[config.mk]
export PLATFORM = ihp-sg13g2
export DESIGN_NAME = tt_um_serial_adder_seq
export DESIGN_NICKNAME = d
export VERILOG_FILES = /design/src/rtl/tt_um_serial_adder_seq.sv
export SDC_FILE = /design/constraint.sdc
export NUM_CORES = 1
export LEC_CHECK = 0
export BUFFER_PORTS_ARGS = -buffer_cell sg13g2_buf_2
export CAP_MARGIN = 20
export CORE_MARGIN = 20
export CORE_UTILIZATION = 47
export DETAILED_ROUTE_END_ITERATION = 8
export PLACE_DENSITY_LB_ADDON = 0.08
export SLEW_MARGIN = 15
export SYNTH_ARGS = -nofsm -noshare
export SYNTH_HDL_FRONTEND = slang
export SYNTH_SLANG_ARGS = --single-unit
[constraint.sdc]
create_clock -name clk -period 2.4 [get_ports clk]
set_input_delay 0 -clock clk [delete_from_list [all_inputs] [get_ports clk]]
set_output_delay 0 -clock clk [all_outputs]
set_load 0.01 [all_outputs]
[src/rtl/tt_um_serial_adder_seq.sv]
// Bit-serial adder sequencer: one full-adder slice (two half-adders plus OR)
// steps through the operands LSB first and publishes the sum with busy/done.
module tt_um_serial_adder_seq #(
  parameter int WIDTH = 8
) (
  input  logic [7:0] ui_in,
  output logic [7:0] uo_out,
  input  logic [7:0] uio_in,
  output logic [7:0] uio_out,
  output logic [7:0] uio_oe,
  input  logic       ena,
  input  logic       clk,
  input  logic       rst_n
);

  localparam int CNT_W = $clog2(WIDTH + 1);

  typedef enum logic [1:0] {
    ST_IDLE = 2'd0,
    ST_RUN  = 2'd1,
    ST_DONE = 2'd2
  } state_e;

  state_e             state_q, state_d;
  logic [WIDTH-1:0]   a_q, a_d;
  logic [WIDTH-1:0]   b_q, b_d;
  logic [WIDTH-1:0]   sa_q, sa_d;
  logic [WIDTH-1:0]   sb_q, sb_d;
  logic               c_q, c_d;
  logic [WIDTH-1:0]   s_q, s_d;
  logic [WIDTH-1:0]   r_q, r_d;
  logic               co_q, co_d;
  logic [CNT_W-1:0]   cnt_q, cnt_d;
  logic               busy_q, busy_d;
  logic               done_q, done_d;

  logic               load_a, load_b, start, load_any;
  logic               bit_h, bit_s, bit_c;
  logic [WIDTH:0]     s_cat;
  logic [7:0]         r_ext;
  logic               unused_inputs;

  assign load_a   = uio_in[0];
  assign load_b   = uio_in[1];
  assign start    = uio_in[2];
  assign load_any = load_a | load_b;

  // One full-adder step built from the half-adder pair.
  assign bit_h = sa_q[0] ^ sb_q[0];
  assign bit_s = bit_h ^ c_q;
  assign bit_c = (sa_q[0] & sb_q[0]) | (bit_h & c_q);
  assign s_cat = {bit_s, s_q};

  always_comb begin
    state_d = state_q;
    a_d     = a_q;
    b_d     = b_q;
    sa_d    = sa_q;
    sb_d    = sb_q;
    c_d     = c_q;
    s_d     = s_q;
    r_d     = r_q;
    co_d    = co_q;
    cnt_d   = cnt_q;
    busy_d  = busy_q;
    done_d  = done_q;

    if (ena) begin
      case (state_q)
        ST_IDLE, ST_DONE: begin
          if (load_a) a_d = ui_in[WIDTH-1:0];
          if (load_b) b_d = ui_in[WIDTH-1:0];
          // A load always beats a start in the same cycle.
          if (load_any) begin
            state_d = ST_IDLE;
            done_d  = 1'b0;
          end else if (start) begin
            state_d = ST_RUN;
            sa_d    = a_q;
            sb_d    = b_q;
            c_d     = 1'b0;
            s_d     = '0;
            cnt_d   = '0;
            busy_d  = 1'b1;
            done_d  = 1'b0;
          end
        end
        ST_RUN: begin
          c_d   = bit_c;
          s_d   = s_cat[WIDTH:1];
          sa_d  = sa_q >> 1;
          sb_d  = sb_q >> 1;
          cnt_d = cnt_q + 1'b1;
          if (cnt_q == CNT_W'(WIDTH - 1)) begin
            state_d = ST_DONE;
            r_d     = s_cat[WIDTH:1];
            co_d    = bit_c;
            busy_d  = 1'b0;
            done_d  = 1'b1;
          end
        end
        default: begin
          state_d = ST_IDLE;
          busy_d  = 1'b0;
          done_d  = 1'b0;
        end
      endcase
    end
  end

  always_ff @(posedge clk or negedge rst_n) begin
    if (!rst_n) begin
      state_q <= ST_IDLE;
      a_q     <= '0;
      b_q     <= '0;
      sa_q    <= '0;
      sb_q    <= '0;
      c_q     <= 1'b0;
      s_q     <= '0;
      r_q     <= '0;
      co_q    <= 1'b0;
      cnt_q   <= '0;
      busy_q  <= 1'b0;
      done_q  <= 1'b0;
    end else begin
      state_q <= state_d;
      a_q     <= a_d;
      b_q     <= b_d;
      sa_q    <= sa_d;
      sb_q    <= sb_d;
      c_q     <= c_d;
      s_q     <= s_d;
      r_q     <= r_d;
      co_q    <= co_d;
      cnt_q   <= cnt_d;
      busy_q  <= busy_d;
      done_q  <= done_d;
    end
  end

  always_comb begin
    r_ext            = '0;
    r_ext[WIDTH-1:0] = r_q;
  end

  assign uo_out  = r_ext;
  assign uio_out = {busy_q, done_q, co_q, 5'b0_0000};
  assign uio_oe  = 8'b1110_0000;

  assign unused_inputs = &{1'b0, ui_in, uio_in[7:3]};

endmodule

==> flow_summary.json, run 1 <==
{
  "route.detailed.vias_per_inst": 6.13,
  "finalWorstPathRequiredPeriod_ps": 1580,
  "power.switching_fraction": 0.212,
  "status": "completed",
  "synth_ff_type": "sg13g2_dfrbpq_1",
  "via_count_of_the_first_global_routing_pass": 1731,
  "timing_max_transition_violations_final": 0,
  "synth_compound_area_frac": 0.0570,
  "final_antenna_net_count": 0,
  "clock_latency_ps": 230,
  "sort_of_element_at_the_end_of_the_critical_path": "register",
  "ctsRootBufferMaster": "sg13g2_buf_4",
  "layout-drive-gt1-share": 0.145,
  "cts_tree": "done",
  "drcViolationCount": 0,
  "routed_wire_length_per_instance_um": 26.7,
  "tap-cell-count": 0,
  "initialDrtViolationCount": 67,
  "timing.max_slew.rel_slack": 0.825,
  "start_to_end_type_of_the_worst_setup_path": "register to register",
  "hold_path_startpoint": "ena",
  "synth_cell_types": 27,
  "critical_path.startpoint": "done_q",
  "timing.hold.worst.class": "input pin to register",
  "timing.final.crit_share": 0.660,
  "netSwitchingPower_mw": 0.650,
  "n_antenna_cell": 0,
  "final.setup_skew_ps": 6.42,
  "synth_cells": 213,
  "crit_fanout": 8,
  "gpl.final_weighted_congestion": 0.489,
  "final_cells": 256,
  "detail_route.first_pass.iterations": 4,
  "core_region_area_um2": 9390,
  "timing.critical_path.from_type": "register",
  "grt_antenna_before_repair": 0,
  "yosysWarnings": 1,
  "synthDominantCellAreaShare": 0.586,
  "worst_slew_pin_slew_ps": 439,
  "timing.critical_path.required_ps": 2520,
  "grt_start_max_net_pins": 9,
  "cell_internal_pwr_mw": 2.41,
  "metal2_length_um": 3680,
  "postLayoutSetupSlackWorst_ps": 816,
  "chipHeight_um": 140,
  "clkSlewWorstSetupHoldPaths_ps": 50,
  "largest_family_of_logic_cells_by_synthesized_area": "multiplexers",
  "setup-tns-final_ps": 0,
  "finalSetupViolations": 0,
  "post_synth_and_or_nand_nor_area_fraction": 0.0690,
  "seq_power_share": 0.648,
  "rsz0062_at_grt": "no",
  "max-clock-path-buffers": 2,
  "p_clk_frac": 0.107,
  "post_synth_mux_area_share": 0.206,
  "drv.max_cap_violation_count": 0,
  "maximum_clock_frequency_mhz": 631,
  "seq_area_frac_synth": 0.586,
  "placedCellCount": 238,
  "hpwlAfterDp_um": 5130,
  "final_net_count": 277,
  "pwr-share-comb": 0.245,
  "synth_most_common_cell": "sg13g2_dfrbpq_1",
  "floorplan.die_area_um2": 19500,
  "grt_pass1_wl_um": 11000,
  "io_buffer_count": 24,
  "globalRouteOverflowTotal": 0,
  "power_density_nw_per_um2": 605,
  "totalPowerFinal_mw": 3.06,
  "metal3_length_um": 3100,
  "ys_top_cells_by_area": "sg13g2_dfrbpq_1 59%, sg13g2_mux2_1 20%, sg13g2_o21ai_1 3.5%",
  "cts_sinks": 56,
  "wl_metal4_um": 61,
  "hold_slack_final_ps": 49.2,
  "ir_drop_mv": 5.53,
  "rr_startpoint": "done_q",
  "floorplan.initialDensity": 0.498,
  "cts_setup_buffers": 0,
  "detailedPlace.worstSlack_ps": 805,
  "detail_route.wirelength_um": 6840,
  "cp_data_arrival_time_ps": 1700,
  "report.final.hold_viol_count": 0,
  "ys_seq_elements": 56,
  "nFillCells": 527,
  "layout-area-overhead-vs-synth_pct": 8.34,
  "drv_fanout": 0,
  "fp.dieW_um": 140,
  "cellLeakagePower_nw": 297,
  "std_cell_rows": 25,
  "grt_usage": 0.0504,
  "synth.cells.most_frequent": "56 x sg13g2_dfrbpq_1, 52 x sg13g2_mux2_1, 18 x sg13g2_o21ai_1",
  "ctsHtreeMaxLevel": 3,
  "ioPinCount": 43,
  "synthesis.area_per_instance_um2": 22.0,
  "syn-cell-area_um2": 4680,
  "tritoncts.num_buffers": 9,
  "synth_xor_area_frac": 0.00620,
  "yosys.area.top_type": "sg13g2_dfrbpq_1",
  "num_vias": 1570
}
layer usage:
| layer | part of all wire | track usage | vias to the layer above |
|---|---|---|---|
| Metal5 | 0 | 0 | - |
| Metal4 | 0.0089 | 0 | 0 |
| Metal3 | 0.45 | 0.0814 | 15 |
| Metal1 | - | - | 829 |
| Metal2 | 0.54 | 0.126 | 726 |
timing repair:
item	4_1_cts	5_1_grt
resized for setup	0	0
hold endpoints to repair	20	0
hold buffers	9	0
placed cells by master, fill, tap and decap left out, types with 3 or more instances in the layout:
cell type,count
sg13g2_a21oi_1,5
sg13g2_nand2b_1,4
sg13g2_buf_1,13
sg13g2_tielo,10
sg13g2_o21ai_1,18
sg13g2_dfrbpq_1,56
sg13g2_inv_1,11
sg13g2_dlygate4sd3_1,9
sg13g2_tiehi,3
sg13g2_nor2_1,9
sg13g2_a22oi_1,3
sg13g2_buf_2,24
sg13g2_nand2_1,12
sg13g2_mux2_1,52
sg13g2_buf_4,9
through the flow:
step,utilization,instance area (um^2)
CTS,0.540,5070
detailed placement,0.510,4790
global route,0.540,5070
global placement,0.510,4790
finish,0.540,5070
floorplan,-,4760
flip-flops by register name, summed over array words and instances, names as in the netlist, 4 cells and up:
signal and cells:
a_q 8, b_q 8, sa_q 8, sb_q 8, uo_out 8, s_q 7
cnt_q 4
final cells by class:
type,instances,area (um^2),area share
clock buffer,9,131,0.0258
multi-input combinational,121,1580,0.312
inverter,11,59.9,0.0118
timing repair buffer,46,459,0.0906
tie,13,94.3,0.0186
sequential,56,2740,0.541
power by group through the flow:
| stage | sequential [mW] | clock, mW | combinational [mW] |
|---|---|---|---|
| 5_1_grt | 2.02 | 0.363 | 0.829 |
| 3_3_place_gp | 1.99 | 0 | 0.733 |
| 4_1_cts | 1.99 | 0.338 | 0.760 |
| 3_5_place_dp | 2.01 | 0 | 0.744 |
| 2_1_floorplan | 1.96 | 0 | 0.665 |
| 6_report | 1.99 | 0.327 | 0.752 |
worst paths after layout:
| check | endpoint | slack, ps | cells past startpoint |
|---|---|---|---|
| min | sb_q[0] | 50 | 3 |
| min reg2reg | cnt_q[2] | 290 | 2 |
| min in group asynchronous | state_q[0] | 360 | 2 |
| max | sb_q[3] | 820 | 5 |
| max in group asynchronous | sa_q[3] | 1390 | 5 |
| max reg2reg | sb_q[3] | 820 | 5 |
critical path, stage by stage, from the launching register on:
cell             delay [ps]
sg13g2_dfrbpq_1         250
sg13g2_nand2b_1         300
sg13g2_o21ai_1          190
sg13g2_and2_1           260
sg13g2_buf_1            260
sg13g2_mux2_1           210
logic make-up (layout without fill, tap and decap cells):
logic type      Yosys count  after routing
compound gates           28             28
simple gates             38             38
mux                      53             53
xor+xnor                  2              2
flops                    56             56
other cells               2             13
buf+inv                  34             66
Note: power is estimated with default switching activity, not from simulation.
==> run 2, diff against run 1 <==
Settings changed: ABC_AREA from default to 1.
Clock period 2.4 ns to 1.3 ns, I/O delays scaled along.
==> run 2 against run 1 <==
Net effect: utilization rose by 2.8 points; maximum frequency increased by 34%; clock skew fell by 3.8 ps; synthesized cell count up 38%; global-route usage up 0.056 points; hold slack gained 30 ps; non-clock buffer count grew 29; largest power group unchanged; sequential power increased by 55%; clock power is 83% higher.
==> flow_summary.json, run 2 <==
{
  "status": "completed",
  "placed_inst_area_um2": 4990,
  "final_core_utilization": 0.568,
  "ys_seq_elements": 56,
  "gpl.final_weighted_congestion": 0.513,
  "worst_slew_pin_slew_ps": 246,
  "timing_max_transition_violations_final": 0,
  "routed_wire_length_per_instance_um": 19.2,
  "ir_drop_mv": 5.40,
  "power_density_nw_per_um2": 814,
  "cts_sinks": 56,
  "placedCellCount": 338,
  "cellLeakagePower_nw": 278,
  "timing.critical_path.required_ps": 1420,
  "power.switching_fraction": 0.193,
  "tap-cell-count": 0,
  "postCtsResizedCells": 0,
  "final_cells": 361,
  "ys_top_cells_by_area": "sg13g2_dfrbpq_1 59%, sg13g2_nand2_1 12%, sg13g2_o21ai_1 11%",
  "max-clock-path-buffers": 2,
  "n_antenna_cell": 0,
  "final_cell_mix": "75 x sg13g2_nand2_1, 58 x sg13g2_o21ai_1, 56 x sg13g2_dfrbpq_1, 39 x sg13g2_inv_1, 33 x sg13g2_buf_1",
  "multi_input_area_um2": 1410,
  "netSwitchingPower_mw": 0.835,
  "grt_antenna_before_repair": 0,
  "p_clk_frac": 0.138,
  "critical_path.max_stage_delay_ps": 230,
  "ctsHtreeMaxLevel": 3,
  "final_antenna_net_count": 0,
  "layout_commonest_cell": "sg13g2_nand2_1",
  "hpwlAfterDp_um": 5290,
  "synth.cells.most_frequent": "75 x sg13g2_nand2_1, 58 x sg13g2_o21ai_1, 56 x sg13g2_dfrbpq_1",
  "finalWorstPathRequiredPeriod_ps": 1180,
  "globalRouteOverflowTotal": 0,
  "final_net_count": 382,
  "drv_fanout": 0,
  "timing.hold.worst.class": "input pin to register",
  "hold_slack_final_ps": 79.5,
  "maximum_clock_frequency_mhz": 846,
  "drcViolationCount": 0,
  "layout-area-overhead-vs-synth_pct": 14.0,
  "initialDrtViolationCount": 77,
  "yosysWarnings": 1,
  "tritoncts.num_buffers": 9,
  "synth_cell_types": 21,
  "synthesis.area_per_instance_um2": 15.8,
  "num_vias": 1875,
  "clkSlewWorstSetupHoldPaths_ps": 50,
  "worstHoldPathCells": 6,
  "layout-drive-gt1-share": 0.119,
  "syn-cell-area_um2": 4670,
  "rr_worst_depth": 9,
  "timing.final.crit_share": 0.909,
  "synth_most_common_cell": "sg13g2_nand2_1",
  "ctsRootBufferMaster": "sg13g2_buf_4",
  "via_count_of_the_first_global_routing_pass": 1919,
  "metal2_length_um": 3800,
  "use_metal2": 0.124,
  "groute.layer.metal4.usage": 0,
  "std_cell_rows": 25,
  "metal3_length_um": 3140,
  "detail_route.first_pass.iterations": 4,
  "floorplan.die_area_um2": 19500,
  "synth_cells": 295,
  "crit_fanout": 8,
  "grt_usage": 0.0510,
  "fp.dieW_um": 140,
  "pwr-share-comb": 0.149,
  "layout.cell_area.non_filler_um2": 5330,
  "start_to_end_type_of_the_worst_setup_path": "register to register",
  "path_cells": "nand2b_1, nor2_2, inv_1, nand2_2, buf_8, buf_8, buf_1, buf_1, o21ai_1",
  "seq_area_frac_synth": 0.587,
  "floorplan.initialDensity": 0.498,
  "core_region_area_um2": 9390,
  "grt_start_max_net_pins": 9,
  "seq_power_share": 0.713,
  "nFillCells": 527,
  "wl_metal4_um": 7,
  "final.setup_skew_ps": 2.67,
  "cts_tree": "done",
  "yosys.area.top_type": "sg13g2_dfrbpq_1",
  "io_buffer_count": 24,
  "clock_latency_ps": 230,
  "report.final.hold_viol_count": 0,
  "totalPowerFinal_mw": 4.34,
  "chipHeight_um": 140,
  "grt.busiest_layer": "Metal2",
  "sort_of_element_at_the_end_of_the_critical_path": "register",
  "cell_internal_pwr_mw": 3.50,
  "area.sequential_um2": 2740,
  "route.detailed.vias_per_inst": 5.19,
  "timing.max_slew.rel_slack": 0.902,
  "grt_pass1_wl_um": 11300,
  "global_route.usage.metal3": 0.0843,
  "critical-path-slowest-cell": "sg13g2_dfrbpq_1",
  "drv.max_cap_violation_count": 0,
  "timing.critical_path.from_type": "register",
  "synthDominantCellAreaShare": 0.587,
  "ioPinCount": 43,
  "cp_data_arrival_time_ps": 1300,
  "synth_ff_type": "sg13g2_dfrbpq_1",
  "detail_route.wirelength_um": 6950,
  "finalSetupViolations": 0
}
==> run 2: cell types whose count changed after synthesis, moves of 4 or more <==
cell	before	now
sg13g2_o21ai_1	18	58
sg13g2_inv_1	11	39
sg13g2_nand2_1	12	75
sg13g2_buf_1	17	22
sg13g2_nand3_1	2	6
sg13g2_mux2_1	52	0
==> run 2: power by group through the flow <==
stage	Combinational [mW]	Sequential, mW	Clock (mW)
global placement	0.625	3.12	0
finish	0.648	3.09	0.598
detailed placement	0.637	3.13	0
CTS	0.659	3.10	0.618
floorplan	0.460	3.10	0
global route	0.747	3.13	0.674
==> run 2: logic make-up after synthesis <==
| family | after synthesis | synth area share |
|---|---|---|
| simple gates | 99 | 0.162 |
| buf+inv | 68 | 0.108 |
| compound gates | 67 | 0.131 |
| flops | 56 | 0.587 |
| xor+xnor | 3 | 0.00932 |
| other cells | 2 | 0.00311 |
==> run 2: repair_timing <==
action	in CTS	in global routing
hold buffers	12	0
setup buffers	0	2
hold endpoints to repair	20	0
setup endpoints to repair	0	3
==> run 2: path summary, 6_finish.rpt <==
check	startpoint	endpoint	slack [ps]
max reg2reg	state_q[0]	sa_q[5]	120
max	state_q[0]	sa_q[5]	120
min reg2reg	s_q[6]	s_q[5]	290
max in group asynchronous	rst_n	sa_q[1]	540
min	uio_in[1]	done_q	80
min in group asynchronous	rst_n	a_q[2]	320
==> run 2: final cells by class <==
cell class	count	share of cell area
Tie cell	13	0.0177
Clock buffer	9	0.0245
Timing Repair Buffer	75	0.138
Sequential cell	56	0.515
Inverter	39	0.0398
Multi-Input combinational cell	169	0.265
==> run 2: worst max-delay path: cells and delay by family (launching register included) <==
family / cells / cell delay (ps)
buffers and inverters: 5 / 470
and+or+nand+nor: 3 / 310
DFF: 1 / 230
AOI/OAI and AO/OA: 1 / 50
==> run 2: metal layers <==
metal | share of wire | vias up
Metal1 | - | 1081
Metal2 | 0.55 | 790
Metal3 | 0.45 | 4
Metal4 | 0.0010 | 0
Metal5 | 0 | -
==> run 2: per-stage QoR <==
step	TNS (ps)	worst slack [ps]
6_report	0	118
5_1_grt	-19.7	-11.8
2_1_floorplan	0	421
4_1_cts	0	118
3_3_place_gp	0	200
3_5_place_dp	0	121
==> run 3, diff against run 2 <==
Settings changed: CTS_CLUSTER_DIAMETER from default to 150.
Clock period 1.3 ns to 1 ns, I/O delays scaled along.
==> run 3 against run 2 <==
Net effect: combinational power is 34% higher; cell count is 1.7% higher; sequential share of layout area is 1.5 points lower; hold slack worse by 28 ps; register-to-register slack worse by 50 ps; maximum frequency is 27% higher; cell area is 3.1% higher; critical path type unchanged; highest routed layer unchanged.
==> flow_summary.json, run 3 (same netlist as run 2, synthesis figures left out) <==
{
  "ctsRootBufferMaster": "sg13g2_buf_4",
  "timing.hold.worst.class": "input pin to register",
  "floorplan.die_area_um2": 19500,
  "crit_fanout": 8,
  "fp.dieW_um": 140,
  "layout-area-overhead-vs-synth_pct": 17.5,
  "max-clock-path-buffers": 2,
  "cellLeakagePower_nw": 273,
  "status": "completed",
  "gpl.final_weighted_congestion": 0.506,
  "final.setup_skew_ps": 3.99,
  "timing.max_slew.rel_slack": 0.914,
  "final_cells": 367,
  "placed_inst_area_um2": 5100,
  "grt_start_max_net_pins": 9,
  "grt_pass1_wl_um": 11200,
  "finalWorstPathRequiredPeriod_ps": 930,
  "timing.final.crit_share": 0.930,
  "totalPowerFinal_mw": 5.68,
  "rsz0062_at_grt": "yes",
  "n_antenna_cell": 0,
  "clock_latency_ps": 240,
  "ctsHtreeMaxLevel": 3,
  "detail_route.wirelength_um": 7110,
  "sort_of_element_at_the_end_of_the_critical_path": "register",
  "hpwlAfterDp_um": 5240,
  "cts_sinks": 56,
  "worst_slew_pin_slew_ps": 214,
  "timing.critical_path.required_ps": 1120,
  "maximum_clock_frequency_mhz": 1080,
  "drv.max_cap_violation_count": 0,
  "placedCellCount": 340,
  "layout_commonest_cell": "sg13g2_nand2_1",
  "num_vias": 1954,
  "cp_data_arrival_time_ps": 1050,
  "final_cell_mix": "74 x sg13g2_nand2_1, 58 x sg13g2_o21ai_1, 54 x sg13g2_dfrbpq_1, 38 x sg13g2_inv_1, 34 x sg13g2_buf_2",
  "via_count_of_the_first_global_routing_pass": 1973,
  "layout.cell_area.non_filler_um2": 5490,
  "drv_fanout": 0,
  "std_cell_rows": 25,
  "routed_wire_length_per_instance_um": 19.4,
  "worstHoldPathCells": 4,
  "timing.critical_path.from_type": "register",
  "grt_antenna_before_repair": 0,
  "rr_worst_depth": 5,
  "clkSlewWorstSetupHoldPaths_ps": 50,
  "floorplan.initialDensity": 0.498,
  "route.detailed.vias_per_inst": 5.32,
  "globalRouteOverflowTotal": 0,
  "io_buffer_count": 24,
  "grt.busiest_layer": "Metal2",
  "final_core_utilization": 0.585,
  "cts_tree": "done",
  "groute.layer.metal4.usage": 0,
  "power_density_nw_per_um2": 1030,
  "drcViolationCount": 0,
  "core_region_area_um2": 9390,
  "initialDrtViolationCount": 76,
  "final_antenna_net_count": 0,
  "report.final.hold_viol_count": 0,
  "use_metal2": 0.126,
  "grt_usage": 0.0512,
  "finalSetupViolations": 0,
  "global_route.usage.metal3": 0.0836,
  "detail_route.first_pass.iterations": 4,
  "final_net_count": 388,
  "hold_slack_final_ps": 51.8,
  "timing_max_transition_violations_final": 0,
  "tap-cell-count": 0,
  "chipHeight_um": 140,
  "start_to_end_type_of_the_worst_setup_path": "register to register",
  "ir_drop_mv": 11.8,
  "ioPinCount": 43,
  "tritoncts.num_buffers": 9,
  "layout-drive-gt1-share": 0.177
}
==> run 3: timing repair <==
item | 4_1_cts | 5_1_grt
endpoints found under the hold margin | 17 | 0
hold buffers | 9 | 0
setup endpoints to repair | 0 | 34
setup buffers | 0 | 9
gates resized for setup | 0 | 11
==> run 3: per-layer routing <==
layer,wire length (um),share of wire
Metal2,3770,0.53
Metal3,3290,0.46
Metal4,56,0.0079
Metal5,0,0
==> run 3: metrics by stage <==
stage                     setup WS, ps  TNS (ps)
after global routing            -0.492    -0.492
after detailed placement          21.0         0
final                             70.2         0
after CTS                         3.87         0
after global placement            69.2         0
after floorplan                    121         0
==> run 3: path summary, 6_finish.rpt <==
kind | startpoint | endpoint | slack (ps)
hold / removal | uio_in[0] | a_q[7] | 50
hold reg to reg | uo_out[7] | uo_out[7] | 290
setup / recovery | state_q[0] | s_q[2] | 70
max in group asynchronous | rst_n | uo_out[0] | 320
min in group asynchronous | rst_n | a_q[0] | 350
setup reg to reg | state_q[0] | s_q[2] | 70
==> run 3: where the power goes <==
group	switching, mW	internal, mW
logic	0.474	0.395
clock network	0.456	0.332
registers	0.173	3.85
==> run 3: layout make-up <==
cell class / instances / area [um^2]
clock buffer: 9 / 131
sequential: 56 / 2750
fill: 513 / 3900
timing repair buffer: 81 / 882
tie: 13 / 94.3
multi-input combinational: 169 / 1420
inverter: 39 / 214
==> run 3: worst max-delay path, stage by stage, from the launching register on <==
cell and delay [ps]:
sg13g2_dfrbpq_2 200, sg13g2_inv_1 60, sg13g2_nand4_1 140, sg13g2_nand2_2 110, sg13g2_buf_1 200, sg13g2_o21ai_1 90
